===== config.mk =====
export PLATFORM = asap7
export DESIGN_NAME = serial_mag_comp_ctrl_flat
export DESIGN_NICKNAME = d
export VERILOG_FILES = /design/src/rtl/serial_mag_comp_ctrl_if.sv /design/src/rtl/serial_mag_comp_ctrl.sv /design/src/flat_wrapper.sv
export SDC_FILE = /design/constraint.sdc
export NUM_CORES = 1
export LEC_CHECK = 0
export ABC_AREA = 1
export ABC_CLOCK_PERIOD_IN_PS = 160
export BUFFER_PORTS_ARGS = -buffer_cell BUFx2_ASAP7_75t_R
export CORE_MARGIN = 3
export CORE_UTILIZATION = 40
export CORNER = BC
export DETAILED_ROUTE_END_ITERATION = 6
export PLACE_DENSITY_LB_ADDON = 0.2
export SYNTH_ARGS = -nofsm -noshare
export SYNTH_HDL_FRONTEND = slang
export SYNTH_SLANG_ARGS = --single-unit

===== constraint.sdc =====
# times in ps, capacitances in fF
create_clock -name clk -period 160 [get_ports clk]
set_clock_uncertainty 10 [all_clocks]
set_input_delay 8 -clock clk [delete_from_list [all_inputs] [get_ports clk]]
set_output_delay 8 -clock clk [all_outputs]
set_load 0.5 [all_outputs]

===== src/rtl/serial_mag_comp_ctrl_if.sv =====
// rtl/serial_mag_comp_ctrl_if.sv - request and 1-bit comparator signals of serial_mag_comp_ctrl
interface serial_mag_comp_ctrl_if #(
  parameter int WIDTH = 8
);
  logic             start;
  logic [WIDTH-1:0] a;
  logic [WIDTH-1:0] b;
  logic             busy;
  logic             done;
  logic             gt;
  logic             eq;
  logic             lt;
  logic             err;
  logic             cmp_a;
  logic             cmp_b;
  logic             cmp_gt;
  logic             cmp_eq;
  logic             cmp_lt;

  modport slave (
    input  start, a, b, cmp_gt, cmp_eq, cmp_lt,
    output busy, done, gt, eq, lt, err, cmp_a, cmp_b
  );

  modport master (
    output start, a, b, cmp_gt, cmp_eq, cmp_lt,
    input  busy, done, gt, eq, lt, err, cmp_a, cmp_b
  );
endinterface


===== src/rtl/serial_mag_comp_ctrl.sv =====
// rtl/serial_mag_comp_ctrl.sv - MSB-first serial magnitude compare over one shared 1-bit comparator
// Optional comparator response checking: define SERIAL_CMP_CHECK_EN.
module serial_mag_comp_ctrl #(
  parameter int WIDTH = 8
) (
  input  logic                  clk,
  input  logic                  rst,
  serial_mag_comp_ctrl_if.slave io
);
  localparam int IDX_W = (WIDTH > 1) ? $clog2(WIDTH) : 1;

  typedef enum logic {IDLE, RUN} state_t;

  state_t           state, state_n;
  logic [WIDTH-1:0] a_q, a_n;
  logic [WIDTH-1:0] b_q, b_n;
  logic [IDX_W-1:0] idx, idx_n;
  logic             gt_q, gt_n;
  logic             eq_q, eq_n;
  logic             lt_q, lt_n;
  logic             done_q, done_n;
  logic             bit_a, bit_b;

`ifdef SERIAL_CMP_CHECK_EN
  logic err_q, err_n;
  logic proto_ok;

  // The expected response is itself one-hot, so this also covers the one-hot rule.
  assign proto_ok = ({io.cmp_gt, io.cmp_eq, io.cmp_lt} ==
                     {bit_a & ~bit_b, ~(bit_a ^ bit_b), ~bit_a & bit_b});
  assign io.err   = err_q;
`else
  assign io.err   = 1'b0;
`endif

  assign bit_a    = (state == RUN) ? a_q[idx] : 1'b0;
  assign bit_b    = (state == RUN) ? b_q[idx] : 1'b0;
  assign io.cmp_a = bit_a;
  assign io.cmp_b = bit_b;
  assign io.busy  = (state == RUN);
  assign io.done  = done_q;
  assign io.gt    = gt_q;
  assign io.eq    = eq_q;
  assign io.lt    = lt_q;

  always_ff @(posedge clk or posedge rst) begin
    if (rst) begin
      state  <= IDLE;
      a_q    <= '0;
      b_q    <= '0;
      idx    <= '0;
      gt_q   <= 1'b0;
      eq_q   <= 1'b0;
      lt_q   <= 1'b0;
      done_q <= 1'b0;
`ifdef SERIAL_CMP_CHECK_EN
      err_q  <= 1'b0;
`endif
    end else begin
      state  <= state_n;
      a_q    <= a_n;
      b_q    <= b_n;
      idx    <= idx_n;
      gt_q   <= gt_n;
      eq_q   <= eq_n;
      lt_q   <= lt_n;
      done_q <= done_n;
`ifdef SERIAL_CMP_CHECK_EN
      err_q  <= err_n;
`endif
    end
  end

  always_comb begin
    state_n = state;
    a_n     = a_q;
    b_n     = b_q;
    idx_n   = idx;
    gt_n    = gt_q;
    eq_n    = eq_q;
    lt_n    = lt_q;
    done_n  = 1'b0;
`ifdef SERIAL_CMP_CHECK_EN
    err_n   = 1'b0;
`endif
    case (state)
      IDLE: begin
        if (io.start) begin
          a_n     = io.a;
          b_n     = io.b;
          idx_n   = IDX_W'(WIDTH - 1);
          gt_n    = 1'b0;
          eq_n    = 1'b0;
          lt_n    = 1'b0;
          state_n = RUN;
        end
      end
      RUN: begin
`ifdef SERIAL_CMP_CHECK_EN
        if (!proto_ok) begin
          err_n   = 1'b1;
          gt_n    = 1'b0;
          eq_n    = 1'b0;
          lt_n    = 1'b0;
          state_n = IDLE;
        end else
`endif
        // An all-zero response falls through to the equal path.
        if (io.cmp_gt) begin
          gt_n    = 1'b1;
          done_n  = 1'b1;
          state_n = IDLE;
        end else if (io.cmp_lt) begin
          lt_n    = 1'b1;
          done_n  = 1'b1;
          state_n = IDLE;
        end else if (idx == '0) begin
          eq_n    = 1'b1;
          done_n  = 1'b1;
          state_n = IDLE;
        end else begin
          idx_n   = idx - IDX_W'(1);
        end
      end
      default: state_n = IDLE;
    endcase
  end
endmodule


===== src/flat_wrapper.sv =====
// flat-port wrapper written by rule: the top's interface ports become plain ports
module serial_mag_comp_ctrl_flat 
#(
  parameter int WIDTH = 8
)
  (clk, rst, io_start, io_a, io_b, io_cmp_gt, io_cmp_eq, io_cmp_lt, io_busy, io_done, io_gt, io_eq, io_lt, io_err, io_cmp_a, io_cmp_b);
  serial_mag_comp_ctrl_if #(.WIDTH(WIDTH)) io_i ();
  input  logic clk;
  input  logic rst;
  input wire logic [$bits(io_i.start)-1:0] io_start;
  input wire logic [$bits(io_i.a)-1:0] io_a;
  input wire logic [$bits(io_i.b)-1:0] io_b;
  input wire logic [$bits(io_i.cmp_gt)-1:0] io_cmp_gt;
  input wire logic [$bits(io_i.cmp_eq)-1:0] io_cmp_eq;
  input wire logic [$bits(io_i.cmp_lt)-1:0] io_cmp_lt;
  output wire logic [$bits(io_i.busy)-1:0] io_busy;
  output wire logic [$bits(io_i.done)-1:0] io_done;
  output wire logic [$bits(io_i.gt)-1:0] io_gt;
  output wire logic [$bits(io_i.eq)-1:0] io_eq;
  output wire logic [$bits(io_i.lt)-1:0] io_lt;
  output wire logic [$bits(io_i.err)-1:0] io_err;
  output wire logic [$bits(io_i.cmp_a)-1:0] io_cmp_a;
  output wire logic [$bits(io_i.cmp_b)-1:0] io_cmp_b;
  assign io_i.start = io_start;
  assign io_i.a = io_a;
  assign io_i.b = io_b;
  assign io_i.cmp_gt = io_cmp_gt;
  assign io_i.cmp_eq = io_cmp_eq;
  assign io_i.cmp_lt = io_cmp_lt;
  assign io_busy = io_i.busy;
  assign io_done = io_i.done;
  assign io_gt = io_i.gt;
  assign io_eq = io_i.eq;
  assign io_lt = io_i.lt;
  assign io_err = io_i.err;
  assign io_cmp_a = io_i.cmp_a;
  assign io_cmp_b = io_i.cmp_b;
  serial_mag_comp_ctrl #(.WIDTH(WIDTH)) u_core (.clk(clk), .rst(rst), .io(io_i));
endmodule

==> PnR_summary.wiki, run 1 <==
{| class="wikitable"
! Metric !! Value
|-
| Post-Place Worst Slack || about 10 ps
|-
| Remaining Overflow, GRT || 0
|-
| Num ports || 30
|-
| Filler instances || around 240
|-
| Synth cell count leaders || DFFASRHQNx1_ASAP7_75t_R (24), NOR2x1_ASAP7_75t_R (20), INVx1_ASAP7_75t_R (18)
|-
| Gp weighted congestion || ~0.48
|-
| Level count of the clock H-tree || 1
|-
| Data arrival time at the worst-slack endpoint || approximately 180 ps
|-
| Synth area leader || DFFASRHQNx1_ASAP7_75t_R
|-
| Area of the die || ~170 µm²
|-
| Highest ir drop seen on vdd || approximately 0.0042 V
|-
| Setup-failing EPs final || 7
|-
| Vias in the first global route || between 1500 and 2000
|-
| Vias after detailed routing || 1562
|-
| M2 layer wirelength in the final routing || 149 µm
|-
| DRC viols || 0
|-
| Number of warning messages in the yosys log || 1
|-
| Path type of the worst setup path || flip-flop to output pin
|-
| Post-synthesis register bit count || 24
|-
| Violated checks || negative setup slack
|-
| Synthesized area per cell || roughly 0.14 µm²
|-
| Antenna violation net count after detailed routing || 0
|-
| Count of maximum capacitance violations || 0
|-
| Die Y-Extent || about 13 µm
|-
| Area of the multi-input gates || 7.96 µm²
|-
| CTS clk-pin slew, worst paths || about 29 ps
|-
| Ranking of synthesized cells by area || DFFASRHQNx1_ASAP7_75t_R (48%), NOR2x1_ASAP7_75t_R (9.2%), AO21x1_ASAP7_75t_R (7.8%)
|-
| Half-perimeter wire length after detailed placement || about 310 µm
|-
| Data required time at the worst endpoint || about 140 ps
|-
| CTS tree || done
|-
| Num CTS Buffers || 3
|-
| Type of origin of the critical path || flip-flop
|-
| Wire length of the first global-routing pass || approximately 700 µm
|-
| Core ar. || 44.4 µm²
|-
| Max Slew Vio Count || 0
|-
| DR pass1 iterations || 4
|-
| Post-synth top area share || 0.476
|-
| Worst min-delay path class || input pin to async pin
|-
| Number of sinks on the clock net || 24
|-
| Cell count after synthesis || approximately 130
|-
| IO buf count || 27
|-
| Wirelength per Cell || 1.49 µm
|-
| Most frequently used flop master after synthesis || DFFASRHQNx1_ASAP7_75t_R
|-
| Final net count || between 200 and 300
|-
| Combined global-route utilization of all metal layers || 0.0321
|-
| Time the worst path needs with I/O delays and setup || around 190 ps
|-
| Largest net degree at the start of global routing || 25
|-
| Slew margin rel. || 0.825
|-
| Asr flop ratio synth || 1.00
|-
| Post-Synthesis Cell Area || approximately 19 µm²
|-
| Worst Slack Setup Final || -33.3 ps
|-
| Later-pin clock latency in the skew report || around 36 ps
|-
| Total wire length || between 400 and 500 µm
|-
| Netlist cell types || 26
|-
| Unrepaired setup endpoints after global routing || true
|-
| Worst setup EP type || output pin
|-
| Sum of internal, switching and leakage power || 0.606 mW
|-
| Layout overhead on the synthesized area || 49.1%
|-
| Max Buffers Root-to-Sink || 2
|-
| Transition at the pin with the smallest max-transition slack || ~56 ps
|-
| FF+latch area || between 9 and 10 µm²
|-
| Die width || 12.9 µm
|-
| CP max FO || 5
|-
| Status || complete, but fails checks
|-
| Number of standard-cell rows in the floorplan || 24
|-
| DR vias/cell || between 5 and 6
|-
| Diodes inserted || 0
|-
| Tcrit/Tclk final || 1.21
|-
| Power per Cell Area || 21200 mW/mm²
|-
| Initial core utilization || 0.430
|-
| M4 wirelength from detailed routing || ~41 µm
|-
| Part of the Yosys area used for sequential elements || 0.476
|-
| Highest clock rate || slightly above 5000 MHz
|-
| Fraction of layout instances using a drive strength above 1 || 0.488
|-
| Cell with the most instances after synthesis || DFFASRHQNx1_ASAP7_75t_R
|-
| Final count of hold timing violations || 0
|-
| DRC violation total after the first TritonRoute iteration || 21
|-
| Clock root buffer master || BUFx2_ASAP7_75t_R
|-
| P_leak || between 10 and 15 nW
|-
| M3 Routed Length || approximately 230 µm
|}
==> state kept, by name, indices dropped and copies added, names as in the netlist <==
name / cells
u_core.a_q: 8
u_core.idx: 3
u_core.io.gt: 1
u_core.io.busy: 1
u_core.io.lt: 1
u_core.io.done: 1
u_core.b_q: 8
u_core.io.eq: 1
==> worst max-delay path, cell delays in order (launching register included) <==
cell and delay, ps:
DFFASRHQNx1_ASAP7_75t_R 57, BUFx3_ASAP7_75t_R 24, AND2x4_ASAP7_75t_R 15, AOI211x1_ASAP7_75t_R 11, NOR2x1_ASAP7_75t_R 11, NOR2x1_ASAP7_75t_R 8, BUFx3_ASAP7_75t_R 12
==> cell families (layout without fill, tap and decap cells) <==
logic type / Yosys count / count (layout) / share of synthesized area
compound gates: 37 / 37 / 0.204
xor+xnor: 1 / 1 / 0.00839
buf+inv: 29 / 122 / 0.116
flops: 24 / 24 / 0.476
other cells: 2 / 25 / 0.00458
simple gates: 41 / 41 / 0.191
==> cell usage in the layout (no fill, tap or decap), types with 2 or more instances in the layout <==
| master | count |
|---|---|
| AND2x2_ASAP7_75t_R | 6 |
| AND2x4_ASAP7_75t_R | 3 |
| AND3x1_ASAP7_75t_R | 10 |
| AO21x1_ASAP7_75t_R | 17 |
| AO21x2_ASAP7_75t_R | 2 |
| AOI211x1_ASAP7_75t_R | 2 |
| AOI21x1_ASAP7_75t_R | 3 |
| BUFx2_ASAP7_75t_R | 83 |
| BUFx3_ASAP7_75t_R | 12 |
| BUFx6f_ASAP7_75t_R | 3 |
| DFFASRHQNx1_ASAP7_75t_R | 24 |
| INVx1_ASAP7_75t_R | 17 |
| INVx2_ASAP7_75t_R | 2 |
| NOR2x1_ASAP7_75t_R | 19 |
| OAI21x1_ASAP7_75t_R | 10 |
| TIEHIx1_ASAP7_75t_R | 24 |
==> layout make-up <==
type	count	share of cell area
repair inverters	2	0.00665
inverters	21	0.0368
well taps	48	0.0491
multi-input cells	79	0.279
clock buffers	4	0.0138
tie cells	25	0.0384
repair buffers	95	0.257
flip-flops and latches	24	0.319
==> where the power goes <==
part | switching (mW) | total [mW] | internal (mW) | leakage, nW
Sequential | 0.0209 | 0.245 | 0.224 | 2.77
Clock | 0.0685 | 0.122 | 0.0538 | 0.283
Combinational | 0.115 | 0.238 | 0.124 | 11.3
==> path summary, 6_finish.rpt <==
check / endpoint / from / cells after the start / slack, ps
worst max-delay path: io_cmp_b / u_core.idx[0]$_DFFE_PP0P_ / 6 / -33
worst min-delay path: u_core.a_q[4]$_DFFE_PP0P_ / rst / 5 / 2
worst max register to register: u_core.a_q[6]$_DFFE_PP0P_ / u_core.io.busy$_DFF_PP0_ / 6 / -3
worst min register to register: u_core.io.lt$_DFFE_PP0P_ / u_core.io.lt$_DFFE_PP0P_ / 2 / 38
max in group asynchronous: u_core.a_q[3]$_DFFE_PP0P_ / rst / 5 / 120
min in group clk: u_core.io.done$_DFF_PP0_ / io_cmp_gt / 4 / 3
==> routing by layer <==
metal / vias up / track usage / part of all wire
M7: - / 0 / 0
M2: 833 / 0.0587 / 0.34
M4: 29 / 0.0167 / 0.093
M5: 0 / 0.0129 / 0.056
M1: 629 / - / -
M6: 0 / 0 / 0
M3: 71 / 0.0676 / 0.51
==> stage by stage <==
step / setup TNS [ps] / utilization / instance area [µm²] / hold slack [ps] / cells
after floorplan: 0 / - / 20.1 / 0.917 / 157
after global placement: 0 / 0.520 / 23.1 / 12.9 / 233
after detailed placement: 0 / 0.520 / 23.1 / 12.9 / 233
after CTS: -69.3 / 0.626 / 27.8 / 2.09 / 293
after global routing: -118 / 0.641 / 28.5 / 1.17 / 298
final: -75.1 / 0.641 / 28.5 / 1.75 / 298
==> timing repair <==
action / in CTS / in global routing
hold buffers: 55 / 1
setup buffers: 1 / 3
pin swaps: 6 / 0
endpoints found under the hold margin: 43 / 1
endpoints found under the setup margin: 2 / 6
cloned: 0 / 2
gates resized for setup: 6 / 6
No activity file was read; power rests on OpenSTA's default activity.
==> run 2: changes to the inputs <==
--- a/config.mk
+++ b/config.mk
@@ -12,7 +12,7 @@
 export CORE_UTILIZATION = 40
 export CORNER = BC
 export DETAILED_ROUTE_END_ITERATION = 6
-export PLACE_DENSITY_LB_ADDON = 0.2
+export PLACE_DENSITY_LB_ADDON = 0.1
 export SYNTH_ARGS = -nofsm -noshare
 export SYNTH_HDL_FRONTEND = slang
 export SYNTH_SLANG_ARGS = --single-unit
==> PnR_summary.wiki, run 2 (synthesis gave the netlist of run 1 again) <==
{| class="wikitable"
! Metric !! Value
|-
| Status || complete, but fails checks
|-
| Violated checks || negative setup slack
|-
| Path type of the worst setup path || flip-flop to output pin
|-
| Transition at the pin with the smallest max-transition slack || 63.8 ps (+7.86 ps)
|-
| Num ports || 30 (unchanged)
|-
| FF-to-FF path depth || 6 (unchanged)
|-
| Proportion of power drawn by flip-flops and latches || 0.431 (+0.026)
|-
| Max Buffers Root-to-Sink || 2 (unchanged)
|-
| M4 wirelength from detailed routing || 34 µm (-17%)
|-
| Data required time at the worst endpoint || 142 ps (about the same)
|-
| Wire length of the first global-routing pass || 706 µm (+1.6%)
|-
| Clock root buffer master || BUFx2_ASAP7_75t_R
|-
| Half-perimeter wire length after detailed placement || 308 µm (-1.6%)
|-
| Fraction of power consumed by the clock network || 0.159 (-0.043)
|-
| Type of origin of the critical path || flip-flop
|-
| DRC violation total after the first TritonRoute iteration || 11 (-48%)
|-
| Origin of the critical flop-to-flop path || u_core.idx[0]$_DFFE_PP0P_
|-
| Initial core utilization || 0.430 (unchanged)
|-
| Core ar. || 44.4 µm² (unchanged)
|-
| Antenna violation net count after detailed routing || 0 (unchanged)
|-
| DRC viols || 0 (unchanged)
|-
| P_leak || 13.2 nW (-8.3%)
|-
| Internal Pwr Total || 0.369 mW (-8.1%)
|-
| Slowest cell on crit path || DFFASRHQNx1_ASAP7_75t_R
|-
| DR pass1 iterations || 4 (unchanged)
|-
| Final count of hold timing violations || 0 (unchanged)
|-
| Uppermost metal layer occupied by signal nets || M5
|-
| Power per Cell Area || 20500 mW/mm² (-3.4%)
|-
| Critical Path Most Common Cell || NOR2x1_ASAP7_75t_R
|-
| Share of total power in combinational logic || 0.410 (+0.017)
|-
| CP max FO || 11 (+6)
|-
| Highest ir drop seen on vdd || 0.00393 V (-7.4%)
|-
| Cells traversed along the worst timing path || BUFx6f, AO21x1, OAI21x1, NOR2x1, NOR2x1, BUFx2
|-
| Cell family with the largest share of critical-path delay || flip-flops
|-
| Largest net degree at the start of global routing || 25 (unchanged)
|-
| CTS clk-pin slew, worst paths || 27 ps (-2 ps)
|-
| Layout overhead on the synthesized area || 43.3%
|-
| Final net count || 267 (-2.2%)
|-
| Number of sinks on the clock net || 24 (unchanged)
|-
| Share of total power consumed by net switching || 0.343 (+0.00631)
|-
| Vias after detailed routing || 1489 (-4.7%)
|-
| Critical path buffers and inverters || 2 (unchanged)
|-
| Slew margin rel. || 0.801 (-0.0246)
|-
| Unrepaired setup endpoints after global routing || true
|-
| Area of the die || 167 µm² (unchanged)
|-
| Net load switching power || 0.193 mW (-5.4%)
|-
| Number of logic stages on the critical path including buffering || 6 (unchanged)
|-
| Combined global-route utilization of all metal layers || 0.0330 (+0.000868)
|-
| Gp weighted congestion || 0.490 (+1.7%)
|-
| M3 Routed Length || 209 µm (-7.9%)
|-
| Total wire length || 433 µm (-2.3%)
|-
| Die width || 12.9 µm (unchanged)
|-
| Data arrival time at the worst-slack endpoint || 171 ps (-5 ps)
|-
| Sum of negative setup slack || -57.8 ps (+17.2 ps)
|-
| Remaining Overflow, GRT || 0 (unchanged)
|-
| Crit path largest cell delay || 53 ps (-5 ps)
|-
| DR vias/cell || 5.12 (-2.4%)
|-
| Post-route worst hold slack || 1.69 ps (-0.0587 ps)
|-
| Wirelength per Cell || 1.49 µm (about the same)
|-
| Destination of the worst register-to-register timing path || u_core.idx[0]$_DFFE_PP0P_
|-
| Time the worst path needs with I/O delays and setup || 189 ps (-4.70 ps)
|-
| Worst setup EP type || output pin
|-
| Setup-failing EPs final || 4 (-3)
|-
| M2 layer wirelength in the final routing || 154 µm (+3.4%)
|-
| Biggest regs || u_core.a_q x8, u_core.b_q x8, u_core.idx x3
|-
| Level count of the clock H-tree || 1 (unchanged)
|-
| Vias in the first global route || 1564 (+3.2%)
|-
| Worst min-delay path class || input pin to async pin
|-
| Commonest non-fill, non-tap cells in the layout || BUFx2_ASAP7_75t_R (85), DFFASRHQNx1_ASAP7_75t_R (24), TIEHIx1_ASAP7_75t_R (24)
|-
| Highest clock rate || 5300 MHz (+2.5%)
|-
| CTS tree || done
|-
| Die Y-Extent || 12.9 µm (unchanged)
|-
| Max Slew Vio Count || 0 (unchanged)
|-
| Worst setup slack for register-to-register paths || -0.5 ps (+2 ps)
|-
| Number of standard-cell rows in the floorplan || 24 (unchanged)
|-
| Diodes inserted || 0 (unchanged)
|-
| Count of maximum capacitance violations || 0 (unchanged)
|-
| Num CTS Buffers || 3 (unchanged)
|-
| IO buf count || 27 (unchanged)
|-
| Worst Slack Setup Final || -28.6 ps (+4.70 ps)
|-
| Later-pin clock latency in the skew report || 35 ps (about the same)
|-
| Tcrit/Tclk final || 1.18 (-0.0294)
|-
| Fraction of layout instances using a drive strength above 1 || 0.461 (-0.0271)
|-
| Commonest non-fill, non-tap cell in the layout || BUFx2_ASAP7_75t_R
|}
## run 2: cell count changes in the layout (fill, tap and decap cells not counted), moves of 2 or more
| cell | before | now |
|---|---|---|
| BUFx6f_ASAP7_75t_R | 3 | 1 |
| AND2x4_ASAP7_75t_R | 3 | 0 |
| INVx2_ASAP7_75t_R | 2 | 0 |
| BUFx2_ASAP7_75t_R | 83 | 85 |
| BUFx3_ASAP7_75t_R | 12 | 8 |
| AND2x2_ASAP7_75t_R | 6 | 9 |
## run 2: final cells by class
class | instances | area, µm²
Clock buffer | 3 | 0.219
Fill cell | 254 | 17.0
Inverter | 21 | 1.05
Multi-Input combinational cell | 79 | 7.71
Sequential cell | 24 | 9.10
Tap cell | 48 | 1.40
Tie cell | 25 | 1.09
Timing Repair Buffer | 91 | 6.82
## run 2: worst max-delay path by stage
stage	slack, ps	end	start
2_1_floorplan	21	u_core.idx[0]$_DFFE_PP0P_	u_core.io.busy$_DFF_PP0_
3_3_place_gp	13	io_cmp_b	u_core.idx[0]$_DFFE_PP0P_
3_5_place_dp	12	io_cmp_b	u_core.idx[0]$_DFFE_PP0P_
4_1_cts	-32	io_cmp_b	u_core.idx[0]$_DFFE_PP0P_
5_1_grt	-38	io_cmp_a	u_core.idx[0]$_DFFE_PP0P_
6_report	-29	io_cmp_b	u_core.idx[0]$_DFFE_PP0P_
## run 2: repair_timing
action / CTS / global route
setup endpoints to repair: 3 / 3
hold buffers: 55 / 0
setup buffers: 1 / 1
endpoints found under the hold margin: 43 / 0
pin swaps: 0 / 0
gates resized for setup: 0 / 1
## run 2: worst register-to-register path, stage delays in order (launching register included)
cell                     delay (ps)
DFFASRHQNx1_ASAP7_75t_R          53
BUFx6f_ASAP7_75t_R               22
BUFx3_ASAP7_75t_R                18
AND3x1_ASAP7_75t_R               16
INVx1_ASAP7_75t_R                 9
AOI21x1_ASAP7_75t_R              12
AOI21x1_ASAP7_75t_R              12
## run 2: power groups by stage
stage / Combinational (mW) / Sequential [mW] / Clock, mW
after detailed placement: 0.185 / 0.249 / 0
after global routing: 0.245 / 0.244 / 0.0967
after global placement: 0.184 / 0.249 / 0
after floorplan: 0.165 / 0.245 / 0
final: 0.231 / 0.242 / 0.0894
after CTS: 0.228 / 0.242 / 0.0927
## run 2: through the flow
step / instance area (µm²) / power, mW / util / instances / setup slack [ps]
2_1_floorplan: 20.1 / 0.410 / - / 157 / 21.2
3_5_place_dp: 23.0 / 0.434 / 0.517 / 231 / 12.1
3_3_place_gp: 23.0 / 0.433 / 0.517 / 231 / 13.0
5_1_grt: 27.4 / 0.586 / 0.616 / 291 / -38.3
6_report: 27.4 / 0.562 / 0.616 / 291 / -28.6
4_1_cts: 27.3 / 0.563 / 0.614 / 290 / -31.6
## run 2: metal layers
metal,global-route usage,up-vias
M1,-,616
M5,0.0175,0
M2,0.0616,796
M4,0.0141,20
M7,0,-
M6,0,0
M3,0.0674,57
==> run 3: changes to the inputs <==
--- a/config.mk
+++ b/config.mk
@@ -8,7 +8,7 @@
 export ABC_AREA = 1
 export ABC_CLOCK_PERIOD_IN_PS = 160
 export BUFFER_PORTS_ARGS = -buffer_cell BUFx2_ASAP7_75t_R
-export CORE_MARGIN = 3
+export CORE_MARGIN = 1.5
 export CORE_UTILIZATION = 40
 export CORNER = BC
 export DETAILED_ROUTE_END_ITERATION = 6
==> PnR_summary.wiki, run 3 (synthesis gave the netlist of run 1 again) <==
{| class="wikitable"
! Metric !! Value
|-
| Status || complete, but fails checks
|-
| Violated checks || negative setup slack
|-
| Diodes inserted || 0 (unchanged)
|-
| Die width || 9.91 µm (-23%)
|-
| Worst setup EP type || output pin
|-
| Max Buffers Root-to-Sink || 2 (unchanged)
|-
| M3 Routed Length || 204 µm (-2.4%)
|-
| Transition at the pin with the smallest max-transition slack || 56.4 ps (-7.40 ps)
|-
| Min-Delay Endpoint || u_core.io.done$_DFF_PP0_
|-
| Time the worst path needs with I/O delays and setup || 192 ps (+3.56 ps)
|-
| Num ports || 30 (unchanged)
|-
| Area of the die || 98.2 µm² (-41%)
|-
| Core ar. || 46.3 µm² (+4.2%)
|-
| Wire length of the first global-routing pass || 658 µm (-6.8%)
|-
| Unrepaired setup endpoints after global routing || true
|-
| Data required time at the worst endpoint || 142 ps (about the same)
|-
| DR vias/cell || 5.05 (-1.4%)
|-
| Num CTS Buffers || 3 (unchanged)
|-
| Wirelength per Cell || 1.35 µm (-9.0%)
|-
| Clock root buffer master || BUFx2_ASAP7_75t_R
|-
| Highest clock rate || 5200 MHz (-1.9%)
|-
| Crit path largest cell delay || 58 ps (+5 ps)
|-
| Power per Cell Area || 20700 mW/mm² (+0.77%)
|-
| CP max FO || 5 (-6)
|-
| Count of maximum capacitance violations || 0 (unchanged)
|-
| M2 layer wirelength in the final routing || 150 µm (-2.6%)
|-
| CTS tree || done
|-
| M4 wirelength from detailed routing || 28 µm (-18%)
|-
| Worst Slack Setup Final || -32.2 ps (-3.56 ps)
|-
| Type of origin of the critical path || flip-flop
|-
| Antenna violation net count after detailed routing || 0 (unchanged)
|-
| Commonest non-fill, non-tap cell in the layout || BUFx2_ASAP7_75t_R
|-
| Largest net degree at the start of global routing || 25 (unchanged)
|-
| FF-to-FF path depth || 6 (unchanged)
|-
| Level count of the clock H-tree || 1 (unchanged)
|-
| Cell area after placement || 23.1 µm² (+0.63%)
|-
| Commonest non-fill, non-tap cells in the layout || BUFx2_ASAP7_75t_R (82), DFFASRHQNx1_ASAP7_75t_R (24), TIEHIx1_ASAP7_75t_R (24)
|-
| Later-pin clock latency in the skew report || 36 ps (about the same)
|-
| Critical path buffers and inverters || 2 (unchanged)
|-
| IO buf count || 27 (unchanged)
|-
| Worst min-delay path class || input pin to flip-flop
|-
| Total wire length || 398 µm (-8.1%)
|-
| Depth of the worst hold-timing path || 4
|-
| Highest ir drop seen on vdd || 0.00418 V (+6.6%)
|-
| Max Slew Vio Count || 0 (unchanged)
|-
| Number of sinks on the clock net || 24 (unchanged)
|-
| Half-perimeter wire length after detailed placement || 274 µm (-11%)
|-
| Sum of negative setup slack || -63.5 ps (-5.68 ps)
|-
| Post-route worst hold slack || 3.40 ps (+1.71 ps)
|-
| Final count of hold timing violations || 0 (unchanged)
|-
| Post-Place Worst Slack || 12.4 ps (+0.311 ps)
|-
| Gp weighted congestion || 0.536 (+9.4%)
|-
| Initial core utilization || 0.413 (-0.0172)
|-
| Origin of the critical flop-to-flop path || u_core.io.busy$_DFF_PP0_
|-
| Fraction of layout instances using a drive strength above 1 || 0.475 (+0.0145)
|-
| Cell family with the largest share of critical-path delay || flip-flops
|-
| Number of standard-cell rows in the floorplan || 25 (+4.2%)
|-
| Launch point of the worst hold path || io_cmp_gt
|-
| Destination of the worst register-to-register timing path || u_core.a_q[4]$_DFFE_PP0P_
|-
| Slew margin rel. || 0.824 (+0.0231)
|-
| Worst setup slack for register-to-register paths || 1 ps (+2 ps)
|-
| DR pass1 iterations || 2 (-2)
|-
| Uppermost metal layer occupied by signal nets || M5
|-
| Vias in the first global route || 1530 (-2.2%)
|-
| Vias after detailed routing || 1484 (-0.34%)
|-
| Layout overhead on the synthesized area || 45.9%
|-
| DRC viols || 0 (unchanged)
|-
| Tcrit/Tclk final || 1.20 (+0.0223)
|-
| Data arrival time at the worst-slack endpoint || 174 ps (+4 ps)
|-
| Cells traversed along the worst timing path || BUFx3, NOR2x1, OAI21x1, NOR2x1, NOR2x1, BUFx3
|-
| Setup-failing EPs final || 2 (-2)
|-
| Biggest regs || u_core.a_q x8, u_core.b_q x8, u_core.idx x3
|-
| Critical path startpoint || u_core.idx[0]$_DFFE_PP0P_
|-
| Path type of the worst setup path || flip-flop to output pin
|-
| Combined global-route utilization of all metal layers || 0.0514 (+0.0184)
|-
| Die Y-Extent || 9.91 µm (-23%)
|-
| Cell area after layout || 27.9 µm² (+1.8%)
|-
| DRC violation total after the first TritonRoute iteration || 31 (+20)
|-
| Critical Path Most Common Cell || NOR2x1_ASAP7_75t_R
|-
| Remaining Overflow, GRT || 0 (unchanged)
|-
| Slowest cell on crit path || DFFASRHQNx1_ASAP7_75t_R
|-
| P_leak || 13.8 nW (+4.3%)
|-
| CTS clk-pin slew, worst paths || 29 ps (about the same)
|-
| Final net count || 268 (+0.37%)
|-
| Filler instances || 272 (+7.1%)
|}
==> run 3: how the worst max path moves through the flow <==
stage / endpoint / slack (ps) / cells after the start
2_1_floorplan: u_core.idx[0]$_DFFE_PP0P_ / 21 / 4
3_3_place_gp: io_cmp_b / 13 / 5
6_report: io_cmp_b / -32 / 6
3_5_place_dp: io_cmp_b / 12 / 5
4_1_cts: io_cmp_b / -32 / 5
5_1_grt: io_cmp_b / -37 / 6
==> run 3: worst register-to-register path, stage by stage (launching register included) <==
cell and delay (ps):
DFFASRHQNx1_ASAP7_75t_R 51, BUFx3_ASAP7_75t_R 20, NAND2x2_ASAP7_75t_R 14, INVx6_ASAP7_75t_R 13
NOR2x1_ASAP7_75t_R 13, AO21x2_ASAP7_75t_R 13, BUFx2_ASAP7_75t_R 13
==> run 3: power breakdown <==
part           total [mW]  switching [mW]  leakage, nW  internal [mW]
Clock              0.0925          0.0666        0.130         0.0258
Combinational       0.239           0.115         10.9          0.125
Sequential          0.245          0.0207         2.77          0.224
Total               0.577           0.202         13.8          0.375
==> run 3: through the flow <==
stage | power, mW | util | std cells
after floorplan | 0.410 | - | 157
after global placement | 0.433 | 0.500 | 234
after detailed placement | 0.436 | 0.500 | 234
after CTS | 0.565 | 0.593 | 293
after global routing | 0.597 | 0.603 | 294
final | 0.577 | 0.603 | 294
==> run 3: metal layers <==
metal,vias up,GRT usage
M1,618,-
M2,795,0.105
M3,56,0.111
M4,15,0.0152
M5,0,0.0183
M6,0,0
M7,-,0
==> run 3: cell type report <==
| cell class | instances | area, µm² | area share |
|---|---|---|---|
| Timing Repair Buffer | 92 | 7.01 | 0.251 |
| Multi-Input combinational cell | 79 | 7.95 | 0.285 |
| Sequential cell | 24 | 9.10 | 0.326 |
| Tap cell | 50 | 1.46 | 0.0523 |
| Inverter | 21 | 1.06 | 0.0382 |
| Tie cell | 25 | 1.09 | 0.0392 |
| Clock buffer | 3 | 0.219 | 0.00784 |
==> run 3: timing repair <==
item | in CTS | in global routing
cloned | 0 | 1
setup buffers | 1 | 0
setup endpoints to repair | 3 | 3
gates resized for setup | 0 | 11
hold endpoints to repair | 43 | 0
pin swaps | 0 | 6
hold buffers | 55 | 0
